[config.mk]
export PLATFORM = asap7
export DESIGN_NAME = dm_ctrl
export DESIGN_NICKNAME = d
export VERILOG_FILES = /design/src/rtl/dm_ctrl.sv
export SDC_FILE = /design/constraint.sdc
export NUM_CORES = 1
export LEC_CHECK = 0
export BUFFER_PORTS_ARGS = -buffer_cell BUFx2_ASAP7_75t_R
export CAP_MARGIN = 20
export CORE_MARGIN = 3
export CORE_UTILIZATION = 45
export CORNER = TC
export DETAILED_ROUTE_END_ITERATION = 8
export GPL_ROUTABILITY_DRIVEN = 0
export GPL_TIMING_DRIVEN = 0
export PLACE_DENSITY_LB_ADDON = 0.25
export SLEW_MARGIN = 20
export SYNTH_ARGS = -nofsm -noshare
export SYNTH_HDL_FRONTEND = slang
export SYNTH_SLANG_ARGS = --single-unit
export TNS_END_PERCENT = 20
[constraint.sdc]
# times in ps, capacitances in fF
create_clock -name clk -period 295 [get_ports clk]
set_input_delay 14.75 -clock clk [delete_from_list [all_inputs] [get_ports clk]]
set_output_delay 14.75 -clock clk [all_outputs]
set_load 2 [all_outputs]
[src/rtl/dm_ctrl.sv]
// Round-robin two-port controller for a 1024x32 big-endian data memory; sub-word stores use read-modify-write.
// Optional define DM_CTRL_ALIGN_CHK_EN rejects misaligned half/word accesses with an error response.
module dm_ctrl #(
  parameter int   ADDR_W  = 10,
  parameter logic RR_INIT = 1'b1
) (
  input  logic              clk,
  input  logic              rst,
  input  logic              a_req,
  input  logic              a_we,
  input  logic [1:0]        a_size,
  input  logic              a_sext,
  input  logic [31:0]       a_addr,
  input  logic [31:0]       a_wdata,
  output logic              a_gnt,
  output logic              a_rvalid,
  output logic [31:0]       a_rdata,
  output logic              a_err,
  input  logic              b_req,
  input  logic              b_we,
  input  logic [1:0]        b_size,
  input  logic              b_sext,
  input  logic [31:0]       b_addr,
  input  logic [31:0]       b_wdata,
  output logic              b_gnt,
  output logic              b_rvalid,
  output logic [31:0]       b_rdata,
  output logic              b_err,
  output logic [ADDR_W-1:0] mem_addr,
  output logic              mem_re,
  output logic              mem_we,
  output logic [31:0]       mem_wdata,
  input  logic [31:0]       mem_rdata
);

  typedef enum logic [2:0] {S_IDLE, S_RD, S_MRG, S_WR, S_RESP} state_t;

  state_t            r_state;
  logic              r_last_gnt, r_owner, r_we, r_sext, r_err;
  logic [1:0]        r_size, r_lane;
  logic [ADDR_W-1:0] r_widx;
  logic [31:0]       r_wdata, r_rdata;

  logic        w_idle, w_gnt_a, w_gnt_b, w_we, w_sext, w_misalign;
  logic [1:0]  w_size;
  logic [31:0] w_addr, w_wdata;
  logic [7:0]  w_byte;
  logic [15:0] w_half;
  logic [31:0] w_load, w_merge;
  logic        w_unused;

  // Both requesting: the port that did not win last time gets the grant.
  assign w_idle  = (r_state == S_IDLE) && !rst;
  assign w_gnt_a = w_idle && a_req && (!b_req || r_last_gnt);
  assign w_gnt_b = w_idle && b_req && (!a_req || !r_last_gnt);

  assign w_we     = w_gnt_b ? b_we    : a_we;
  assign w_size   = w_gnt_b ? b_size  : a_size;
  assign w_sext   = w_gnt_b ? b_sext  : a_sext;
  assign w_addr   = w_gnt_b ? b_addr  : a_addr;
  assign w_wdata  = w_gnt_b ? b_wdata : a_wdata;
  assign w_unused = ^w_addr[31:ADDR_W+2];

`ifdef DM_CTRL_ALIGN_CHK_EN
  assign w_misalign = (w_size == 2'b01) ? w_addr[0] : (w_size[1] && (w_addr[1:0] != 2'b00));
`else
  assign w_misalign = 1'b0;
`endif

  // NOTE: every always_comb output gets a default first so no path leaves it unassigned (no latch).
  always_comb begin
    w_byte  = 8'h00;
    w_merge = mem_rdata;
    unique case (r_lane)
      2'd0:    w_byte = mem_rdata[31:24];
      2'd1:    w_byte = mem_rdata[23:16];
      2'd2:    w_byte = mem_rdata[15:8];
      default: w_byte = mem_rdata[7:0];
    endcase
    w_half = r_lane[1] ? mem_rdata[15:0] : mem_rdata[31:16];
    unique case (r_size)
      2'b00:   w_load = {{24{r_sext && w_byte[7]}}, w_byte};
      2'b01:   w_load = {{16{r_sext && w_half[15]}}, w_half};
      default: w_load = mem_rdata;
    endcase
    if (r_size == 2'b00) begin
      unique case (r_lane)
        2'd0:    w_merge[31:24] = r_wdata[7:0];
        2'd1:    w_merge[23:16] = r_wdata[7:0];
        2'd2:    w_merge[15:8]  = r_wdata[7:0];
        default: w_merge[7:0]   = r_wdata[7:0];
      endcase
    end else if (r_size == 2'b01) begin
      if (r_lane[1]) w_merge[15:0]  = r_wdata[15:0];
      else           w_merge[31:16] = r_wdata[15:0];
    end
  end

  // NOTE: sequential state uses non-blocking assignments; reset is synchronous, sampled on the clock edge.
  always_ff @(posedge clk) begin
    if (rst) begin
      r_state    <= S_IDLE;
      r_last_gnt <= RR_INIT;
      r_owner    <= 1'b0;
      r_we       <= 1'b0;
      r_size     <= 2'b00;
      r_sext     <= 1'b0;
      r_lane     <= 2'b00;
      r_widx     <= '0;
      r_wdata    <= '0;
      r_rdata    <= '0;
      r_err      <= 1'b0;
    end else begin
      unique case (r_state)
        S_IDLE: if (w_gnt_a || w_gnt_b) begin
          r_last_gnt <= w_gnt_b;
          r_owner    <= w_gnt_b;
          r_we       <= w_we;
          r_size     <= w_size;
          r_sext     <= w_sext;
          r_lane     <= w_addr[1:0];
          r_widx     <= w_addr[ADDR_W+1:2];
          r_wdata    <= w_wdata;
          r_rdata    <= '0;
          r_err      <= w_misalign;
          if (w_misalign)               r_state <= S_RESP;
          else if (!w_we || !w_size[1]) r_state <= S_RD;
          else                          r_state <= S_WR;
        end
        S_RD:  r_state <= S_MRG;
        S_MRG: begin
          if (!r_we) r_rdata <= w_load;
          r_state <= S_RESP;
        end
        S_WR:    r_state <= S_RESP;
        S_RESP:  r_state <= S_IDLE;
        default: r_state <= S_IDLE;
      endcase
    end
  end

  // The write strobe is gated by rst so a reset landing in MRG kills the pending write.
  assign mem_addr  = r_widx;
  assign mem_re    = (r_state == S_RD);
  assign mem_we    = !rst && ((r_state == S_WR) || ((r_state == S_MRG) && r_we));
  assign mem_wdata = (r_state == S_WR) ? r_wdata :
                     ((r_state == S_MRG) && r_we) ? w_merge : 32'h0;

  assign a_gnt    = w_gnt_a;
  assign b_gnt    = w_gnt_b;
  assign a_rvalid = (r_state == S_RESP) && !r_owner;
  assign b_rvalid = (r_state == S_RESP) &&  r_owner;
  assign a_rdata  = a_rvalid ? r_rdata : 32'h0;
  assign b_rdata  = b_rvalid ? r_rdata : 32'h0;
  assign a_err    = a_rvalid && r_err;
  assign b_err    = b_rvalid && r_err;

endmodule
; After elaboration in Yosys (flattened, before gate mapping)
; Index checks and enable logic that the tools add are counted.
[totals]
regBits = 85
input_bits = 172
output_inout_bits = 114
word_cells = 76
[classes]
n_eq_ne = 9
n_mux = 26
n_reduce_logical = 31
[op_table]
columns = op, n
row1 = 32-bit 2-to-1 mux, 9
row2 = 32-bit one-hot mux with 2 select lines, 2
row3 = 16-bit 2-to-1 mux, 3
row4 = 8-bit 2-to-1 mux, 4
row5 = 8-bit one-hot mux with 3 select lines, 1
row6 = 12-bit 2-to-1 mux, 1
row7 = 1-bit logical AND, 11
row8 = 3-bit one-hot mux with 3 select lines, 1
row9 = 1-bit zero test, 7
row10 = "3-bit by 2-bit == test with 1-bit output, second input constant", 2
row11 = 1-bit logical OR, 5
row12 = "2-bit by 1-bit == test with 1-bit output, second input constant", 2
row13 = 2-bit zero test, 2
row14 = 2-bit 2-to-1 mux, 2
row15 = "3-bit by 1-bit == test with 1-bit output, second input constant", 1
row16 = "3-bit == test, second input constant", 1
row17 = 3-bit zero test, 1
row18 = 3-bit 2-to-1 mux, 1
row19 = 3-bit AND reduction, 1
row20 = 3-bit OR reduction, 1
row21 = "2-bit == test, second input constant", 1
row22 = 1-bit 2-to-1 mux, 2
row23 = "2-bit by 1-bit != test with 1-bit output, second input constant", 1
row24 = "2-bit != test, second input constant", 1
row25 = 3 further kinds, 3

; Logic depth before layout (Yosys ltp)
; Gate-level depths: netlist (run 1).
[depth]
word_depth = 10
ltp_mapped = 9
mapped_depth_nobuf = 6

; Worst setup path before layout (run 1)
; No wires, ideal clock.
[synth_timing]
path_type = reg-to-reg
from = reg r_state[2]
to = reg r_rdata[0]
setup_ps = 21.5
arrival_ps = 274.1
t_required_ps = 273.5
setup_slack_ps = -0.6
path_stages_with_launch = 9
path_buffers = 3
period_less_slack_ps = 295.6
cell_sequence = DFFHQNx1 -> INVx2 -> OR4x1 -> BUFx6f -> OA211x2 -> BUFx6f -> BUFx3 -> OR2x2 -> AOI21x1
[synth_between]
elab_chain_len = 7
word_cells_on_any_way = 13
classes_between = eq/ne (3) / mux (1) / reduce/logical (9)
[synth_rtl]
columns = element, line_no
row1 = "start, declared", 38  ; state_t r_state;
row2 = "start signal, assigned", 102  ; r_state <= S_IDLE;
row3 = "start signal, assigned", 126  ; if (w_misalign) r_state <= S_RESP;
row4 = "start signal, assigned", 127  ; else if (!w_we || !w_size[1]) r_state <= S_RD;
row5 = 3-bit zero test, "53, 114"
row6 = 1-bit logical AND, 53  ; assign w_idle = (r_state == S_IDLE) && !rst;
row7 = "1-bit logical AND, on equally long branches (2 in series)", "54, 55"
row8 = 1-bit logical OR, 115  ; S_IDLE: if (w_gnt_a || w_gnt_b) begin
row9 = 2-bit by 1-bit != test with 1-bit output (no source line), n/a
row10 = 3-bit AND reduction (no source line), n/a
row11 = "end signal, assigned", 132  ; if (!r_we) r_rdata <= w_load;
row12 = "end, declared", 42  ; logic [31:0] r_wdata, r_rdata;
; Several ways; a longest one is shown, not always the timed one.
; A chain may end at the register's enable or synchronous reset.

; Worst setup path after layout (run 1)
[layout_timing]
from = reg r_lane[1]
to = out mem_wdata[15]
[layout_between]
elab_chain_len = 5
word_cells_on_any_way = 7
classes_between = eq/ne (1) / mux (6)
[layout_rtl]
columns = element, line_no
row1 = "start, declared", 40  ; logic [1:0] r_size, r_lane;
row2 = "start signal, assigned", 121  ; r_lane <= w_addr[1:0];
row3 = 2-bit == test or 16-bit 2-to-1 mux (tied branches), "87, 94"
row4 = 8-bit 2-to-1 mux or 32-bit 2-to-1 mux (tied branches), "87, 93"
row5 = 32-bit 2-to-1 mux (*), 86  ; if (r_size == 2'b00) begin
row6 = 32-bit 2-to-1 mux (*), 147  ; ((r_state == S_MRG) && r_we) ? w_merge : 32'h0;
row7 = 32-bit 2-to-1 mux (*), 146  ; assign mem_wdata = (r_state == S_WR) ? r_wdata :
row8 = "end, declared", 32  ; output logic [31:0] mem_wdata,
; Mark *: on every way between the ends. The rest lies on a longest branch, timed or not.

==> results of run 1 <==
[flip-flops by register name, indices dropped and copies added (netlist names)]
signal	flops
r_lane	2
r_owner	1
r_size	2
r_wdata	32
r_rdata	32
r_sext	1
r_last_gnt	1
r_state	3
mem_addr	10
r_we	1
[worst paths after layout]
path / start / cells past startpoint / endpoint
worst min register to register: r_state[1] / 2 / r_state[2]
worst max register to register: r_state[2] / 9 / r_rdata[31]
worst min-delay path: b_wdata[6] / 4 / r_wdata[6]
worst max-delay path: r_lane[1] / 9 / mem_wdata[15]
[Yosys cell counts (18+ instances only)]
cell type,n
NOR2x1,76
BUFx2,86
AO21x1,101
INVx1,73
OR2x2,18
AND3x1,61
OA21x2,138
DFFHQNx1,85
OR3x1,37
AOI21x1,18
NAND2x1,66
AO22x1,25
[metal layers]
metal  GRT usage [%]  up-vias  part of all wire [%]
M7                 0        -                     0
M6                 0        0                     0
M5              4.25        2                   6.5
M4              6.40      167                    18
M3              18.5      847                    46
M2              18.3     5394                    29
M1                 -     3977                     -
[power by group through the flow]
stage | Sequential [W] | Combinational (W) | Clock [W]
after global placement | 0.000426 | 0.000466 | 0
after CTS | 0.000412 | 0.000551 | 0.000199
final | 0.000413 | 0.000617 | 0.000199
after global routing | 0.000413 | 0.000637 | 0.000210
after detailed placement | 0.000426 | 0.000469 | 0
after floorplan | 0.000420 | 0.000374 | 0
[area by class of cell]
| cell class | instances | area (sq um) |
|---|---|---|
| clock inverter | 3 | 0.248 |
| tap | 108 | 3.15 |
| fill | 1190 | 73.5 |
| inverter | 76 | 3.67 |
| timing repair buffer | 403 | 33.4 |
| clock buffer | 11 | 1.24 |
| sequential | 85 | 24.8 |
| buffer | 92 | 11.1 |
| tie | 2 | 0.0875 |
| multi-input combinational | 650 | 66.1 |
[stage by stage]
stage | hold slack [ps] | setup slack, ps | instance area [sq um] | utilization, % | cells
final | 0.502 | -33.9 | 144 | 66.2 | 1430
after global routing | 0.160 | -41.5 | 144 | 66.2 | 1430
after CTS | 0.0106 | -32.8 | 138 | 63.3 | 1392
after detailed placement | 38.0 | -17.2 | 121 | 55.6 | 1251
after global placement | 37.6 | -17.3 | 121 | 55.6 | 1251
after floorplan | 31.7 | 2.38 | 101 | - | 908
[critical path, delay by kind of cell (launching register included)]
kind	cells	cell delay (ps)
buf+inv	5	103
compound gates	3	52
flops	1	62
simple gates	1	28
[logic make-up (layout without fill, tap and decap cells)]
| family | count (synthesis) | count (layout) | synth area share, % |
|---|---|---|---|
| AND/OR/NAND/NOR | 284 | 284 | 24.9 |
| AO/OA/AOI/OAI | 366 | 366 | 39.7 |
| other | 1 | 2 | 0.0435 |
| flip-flops | 85 | 85 | 24.7 |
| buffers and inverters | 171 | 585 | 10.6 |
[repair_timing]
action | 4_1_cts | 5_1_grt
setup endpoints to repair | 170 | 167
pin swaps | 16 | 36
resized for setup | 198 | 91
hold endpoints to repair | 69 | 3
gates cloned | 8 | 6
hold buffers | 101 | 3
setup buffers | 20 | 31
==> out/results.ini, run 1 <==
[floorplanning]
fp.dieArea_sq_um = 439
initial_utilization_pct = 46.3
rows = 54
dieHeight_um = 20.9
num_io_pins = 286
core_area_sq_um = 217
die_x_um = 20.9

[worst_setup_path]
critPathRequiredTime_ps = 280
cp_slowest_stage_delay_ps = 62
cp_cell_sequence = BUFx6f > BUFx6f > INVx6 > BUFx12f > AO21x1 > AO21x1 > AND3x1 > OAI22x1 > BUFx3
crit_type = reg2out
worst_setup_path_start_kind = flip-flop
rrSetupSlack_ps = -15
cp.arrival_ps = 314
worstSetupEndpointType = output port
slowest_stage = DFFHQNx1
cp_max_fo = 10

[sta]
rsz0062_at_grt = yes
finalSetupViolCount = 167
final_max_slew_viol_count = 0
max_slew_margin_pct = 69.6
worst_slack_ps = -33.9
hold_viol = 0
max_freq_mhz = 3040
finalSetupTns_ps = -2069
finalCritPeriodShare_pct = 111
worst_pin_slew_ps = 97.3
skew_ps = 3.88
period_minus_slack_ps = 329

[global_route]
grt_pass1_vias = 9286
grt_pass1_wl_mm = 5.29
grt_max_degree = 14
overflow = 0
grt_use_total_pct = 9.67

[drt]
vias = 10400
firstDrtPassIters = 5
wl_m2_mm = 1.11
wl_m3_mm = 1.74
drt-total-wl_mm = 3.78
drt_iter0_markers = 225
drcViolationCount = 0
wl_per_cell_um = 2.64
ant_nets = 0
viasPerCell = 7.26
wl_m4_um = 680

[cells_and_area]
layout_common_cells = 303 x BUFx2, 138 x OA21x2, 124 x BUFx3, 100 x AO21x1, 83 x DFFHQNx1
drive_above_1_share_pct = 55.3
area_growth_pct = 43.0
layout_commonest_cell = BUFx2
nNetsFinal = 1491
num_antenna_cells = 0

[placed_design]
dp_hpwl_mm = 2.92
port_buffers = 235

[cts]
root_buffer = BUFx4
cts_tree = done
cts_sinks = 85
cts.path.max_buffers = 2
cts_buffers = 9
cts_max_level = 3
path_clk_slew_ps = 25
clock_latency_ps = 66

[pwr]
p_seq_share_pct = 33.6
pwr-share-comb_pct = 50.2
p_switching_w = 0.000435
finalPower_w = 0.00123
p_leak_nw = 154
p_int_w = 0.000793
ir_drop_mv = 3.51
swShare_pct = 35.4
powerDensity_nw_per_um2 = 8550
clkPwrFrac_pct = 16.2

[logic_synthesis]
ys_ff_latch = 85
async_reset_ff_share_pct = 0
syn_avg_cell_area_sq_um = 0.111
ys_top_cells_by_area = DFFHQNx1 25%, OA21x2 14%, AO21x1 8.8%
syn_inst = 907
synth.top_cell.area_share_pct = 24.7
ys_types = 30
yosys.area.top_type = DFFHQNx1
ys.flop_type = DFFHQNx1
yosys_warnings = 1
ys_seq_area_share_pct = 24.7
syn-cell-area_sq_um = 101

[run]
cap_violations = 0

[worst_hold_path]
hold_class = in2reg

[status]
violations = setup timing
status = finished, violations left

(Power assumes the default switching activity.)
==> run 2, diff against run 1 <==
==> constraint.sdc (replaced) <==
# times in ps, capacitances in fF
create_clock -name clk -period 390 [get_ports clk]
set_input_delay 19.5 -clock clk [delete_from_list [all_inputs] [get_ports clk]]
set_output_delay 19.5 -clock clk [all_outputs]
set_load 2 [all_outputs]
==> run 2 against run 1 <==
Effect of this change: the flow now finishes without violations; non-clock buffer count shrank 76; flip-flop and latch count is the same; power shrank 30%; first-iteration DRC count grew 21%; wire length shrank 4.9%; count of clock-buffer cells in the layout is the same; sequential share of layout area grew 1.9 points; combinational power shrank 39%; die area is the same; final cell count shrank 5.2%; critical path depth shrank 3; setup slack gained 47 ps.
==> out/results.ini, run 2 (synthesis results as in run 1) <==
[status]
status = finished clean

[pwr]
p_leak_nw = 120  ; -22%
ir_drop_mv = 2.14  ; -39%
powerDensity_nw_per_um2 = 6670  ; -22%

[cts]
path_clk_slew_ps = 27  ; about the same
root_buffer = BUFx4
cts_buffers = 9  ; unchanged
cts_tree = done
cts_sinks = 85  ; unchanged
cts_max_level = 3  ; unchanged
clock_latency_ps = 66  ; about the same
cts.path.max_buffers = 2  ; unchanged

[cells_and_area]
num_antenna_cells = 0  ; unchanged
fin_area_sq_um = 129  ; -10%
utilization_pct = 59.5  ; -6.7 points
area_growth_pct = 28.6
drive_above_1_share_pct = 50.2  ; -5.1 points
nNetsFinal = 1415  ; -5.1%
fin_cells = 1355  ; -5.2%
layout_commonest_cell = BUFx2
layout_common_cells = 405 x BUFx2, 138 x OA21x2, 101 x AO21x1, 85 x DFFHQNx1, 76 x NOR2x1

[worst_setup_path]
cp.arrival_ps = 358  ; +44 ps
worstSetupEndpointType = output port
critPathRequiredTime_ps = 371  ; +90 ps
regToRegStartpoint = r_state[2]
cp_max_fo = 10  ; unchanged
crit_start = r_state[1]
crit_type = reg2out
worst_setup_path_start_kind = flip-flop

[sta]
finalSetupViolCount = 0  ; -100%
hold_viol = 0  ; unchanged
skew_ps = 4.25  ; +0.373 ps
final_max_slew_viol_count = 0  ; unchanged
worst_pin_slew_ps = 97.9  ; +0.588 ps
finalCritPeriodShare_pct = 96.8
rsz0062_at_grt = no
period_minus_slack_ps = 377
max_freq_mhz = 2650
max_slew_margin_pct = 69.4  ; -0.18 points
finalSetupTns_ps = 0  ; +2069 ps

[placed_design]
dp_hpwl_mm = 2.93  ; +0.47%
placed_area_sq_um = 121  ; about the same
port_buffers = 235  ; unchanged
dpl.cell_count = 1251  ; unchanged

[drt]
ant_nets = 0  ; unchanged
firstDrtPassIters = 4  ; -1
drcViolationCount = 0  ; unchanged
vias = 9809  ; -5.6%
drt_iter0_markers = 273  ; +21%
wl_per_cell_um = 2.65  ; +0.39%
viasPerCell = 7.24  ; -0.34%
drt-total-wl_mm = 3.59  ; -4.9%

[run]
cap_violations = 0  ; unchanged

[floorplanning]
die_x_um = 20.9  ; unchanged
initial_utilization_pct = 46.3  ; unchanged
fp.dieArea_sq_um = 439  ; unchanged
core_area_sq_um = 217  ; unchanged
rows = 54  ; unchanged
num_io_pins = 286  ; unchanged
dieHeight_um = 20.9  ; unchanged

[global_route]
grt_use_total_pct = 9.38  ; -0.29 points
grt_pass1_vias = 8881  ; -4.4%
grt_pass1_wl_mm = 5.10  ; -3.6%
grt_max_degree = 15  ; +1
overflow = 0  ; unchanged

[worst_hold_path]
hold_class = in2reg
hold_start = b_wdata[16]

run 2: what timing repair did:
item	4_1_cts	5_1_grt
hold buffers	70	19
setup endpoints to repair	7	20
resized for setup	1	7
setup buffers	0	0
hold endpoints to repair	56	18
cloned	0	0
run 2: layout make-up:
class                      count  area [sq um]
fill                        1279          88.1
multi-input combinational    650          65.0
sequential                    85          24.8
timing repair buffer         324          23.6
buffer                        95          7.41
inverter                      76          3.41
tap                          108          3.15
clock buffer                  11          1.43
clock inverter                 4         0.365
tie                            2        0.0875
run 2: through the flow:
step	hold WS [ps]	setup WS [ps]	power, W
2_1_floorplan	36.5	94.4	0.000600
3_3_place_gp	42.4	74.2	0.000676
3_5_place_dp	42.5	73.4	0.000678
4_1_cts	0.00418	3.38	0.000854
5_1_grt	0.0103	0.0753	0.000886
6_report	2.78	12.7	0.000862
run 2: routing by layer:
| layer | global-route usage (%) | up-vias | wire, um |
|---|---|---|---|
| M1 | - | 3826 | - |
| M6 | 0 | 0 | 0 |
| M3 | 17.6 | 760 | 1560 |
| M2 | 18.5 | 5058 | 1170 |
| M5 | 4.27 | 2 | 273 |
| M4 | 5.83 | 163 | 587 |
| M7 | 0 | - | 0 |
run 2: path summary, 6_finish.rpt:
| path | end | slack (ps) | cells after the start |
|---|---|---|---|
| worst min register to register | r_rdata[1] | 78 | 2 |
| worst max-delay path | mem_wdata[28] | 13 | 6 |
| worst max register to register | r_rdata[16] | 67 | 8 |
| worst min-delay path | r_wdata[16] | 3 | 4 |
run 2: power by group:
part           internal [W]  switching [W]
logic              0.000180       0.000197
registers          0.000291      0.0000205
clock network     0.0000752      0.0000978
total              0.000547       0.000315
run 2: worst max-delay path: stages, from the launching register on:
cell and delay (ps):
DFFHQNx1 73, INVx1 32, AND4x1 60, BUFx2 45
OA21x2 27, AO32x1 24, BUFx2 23
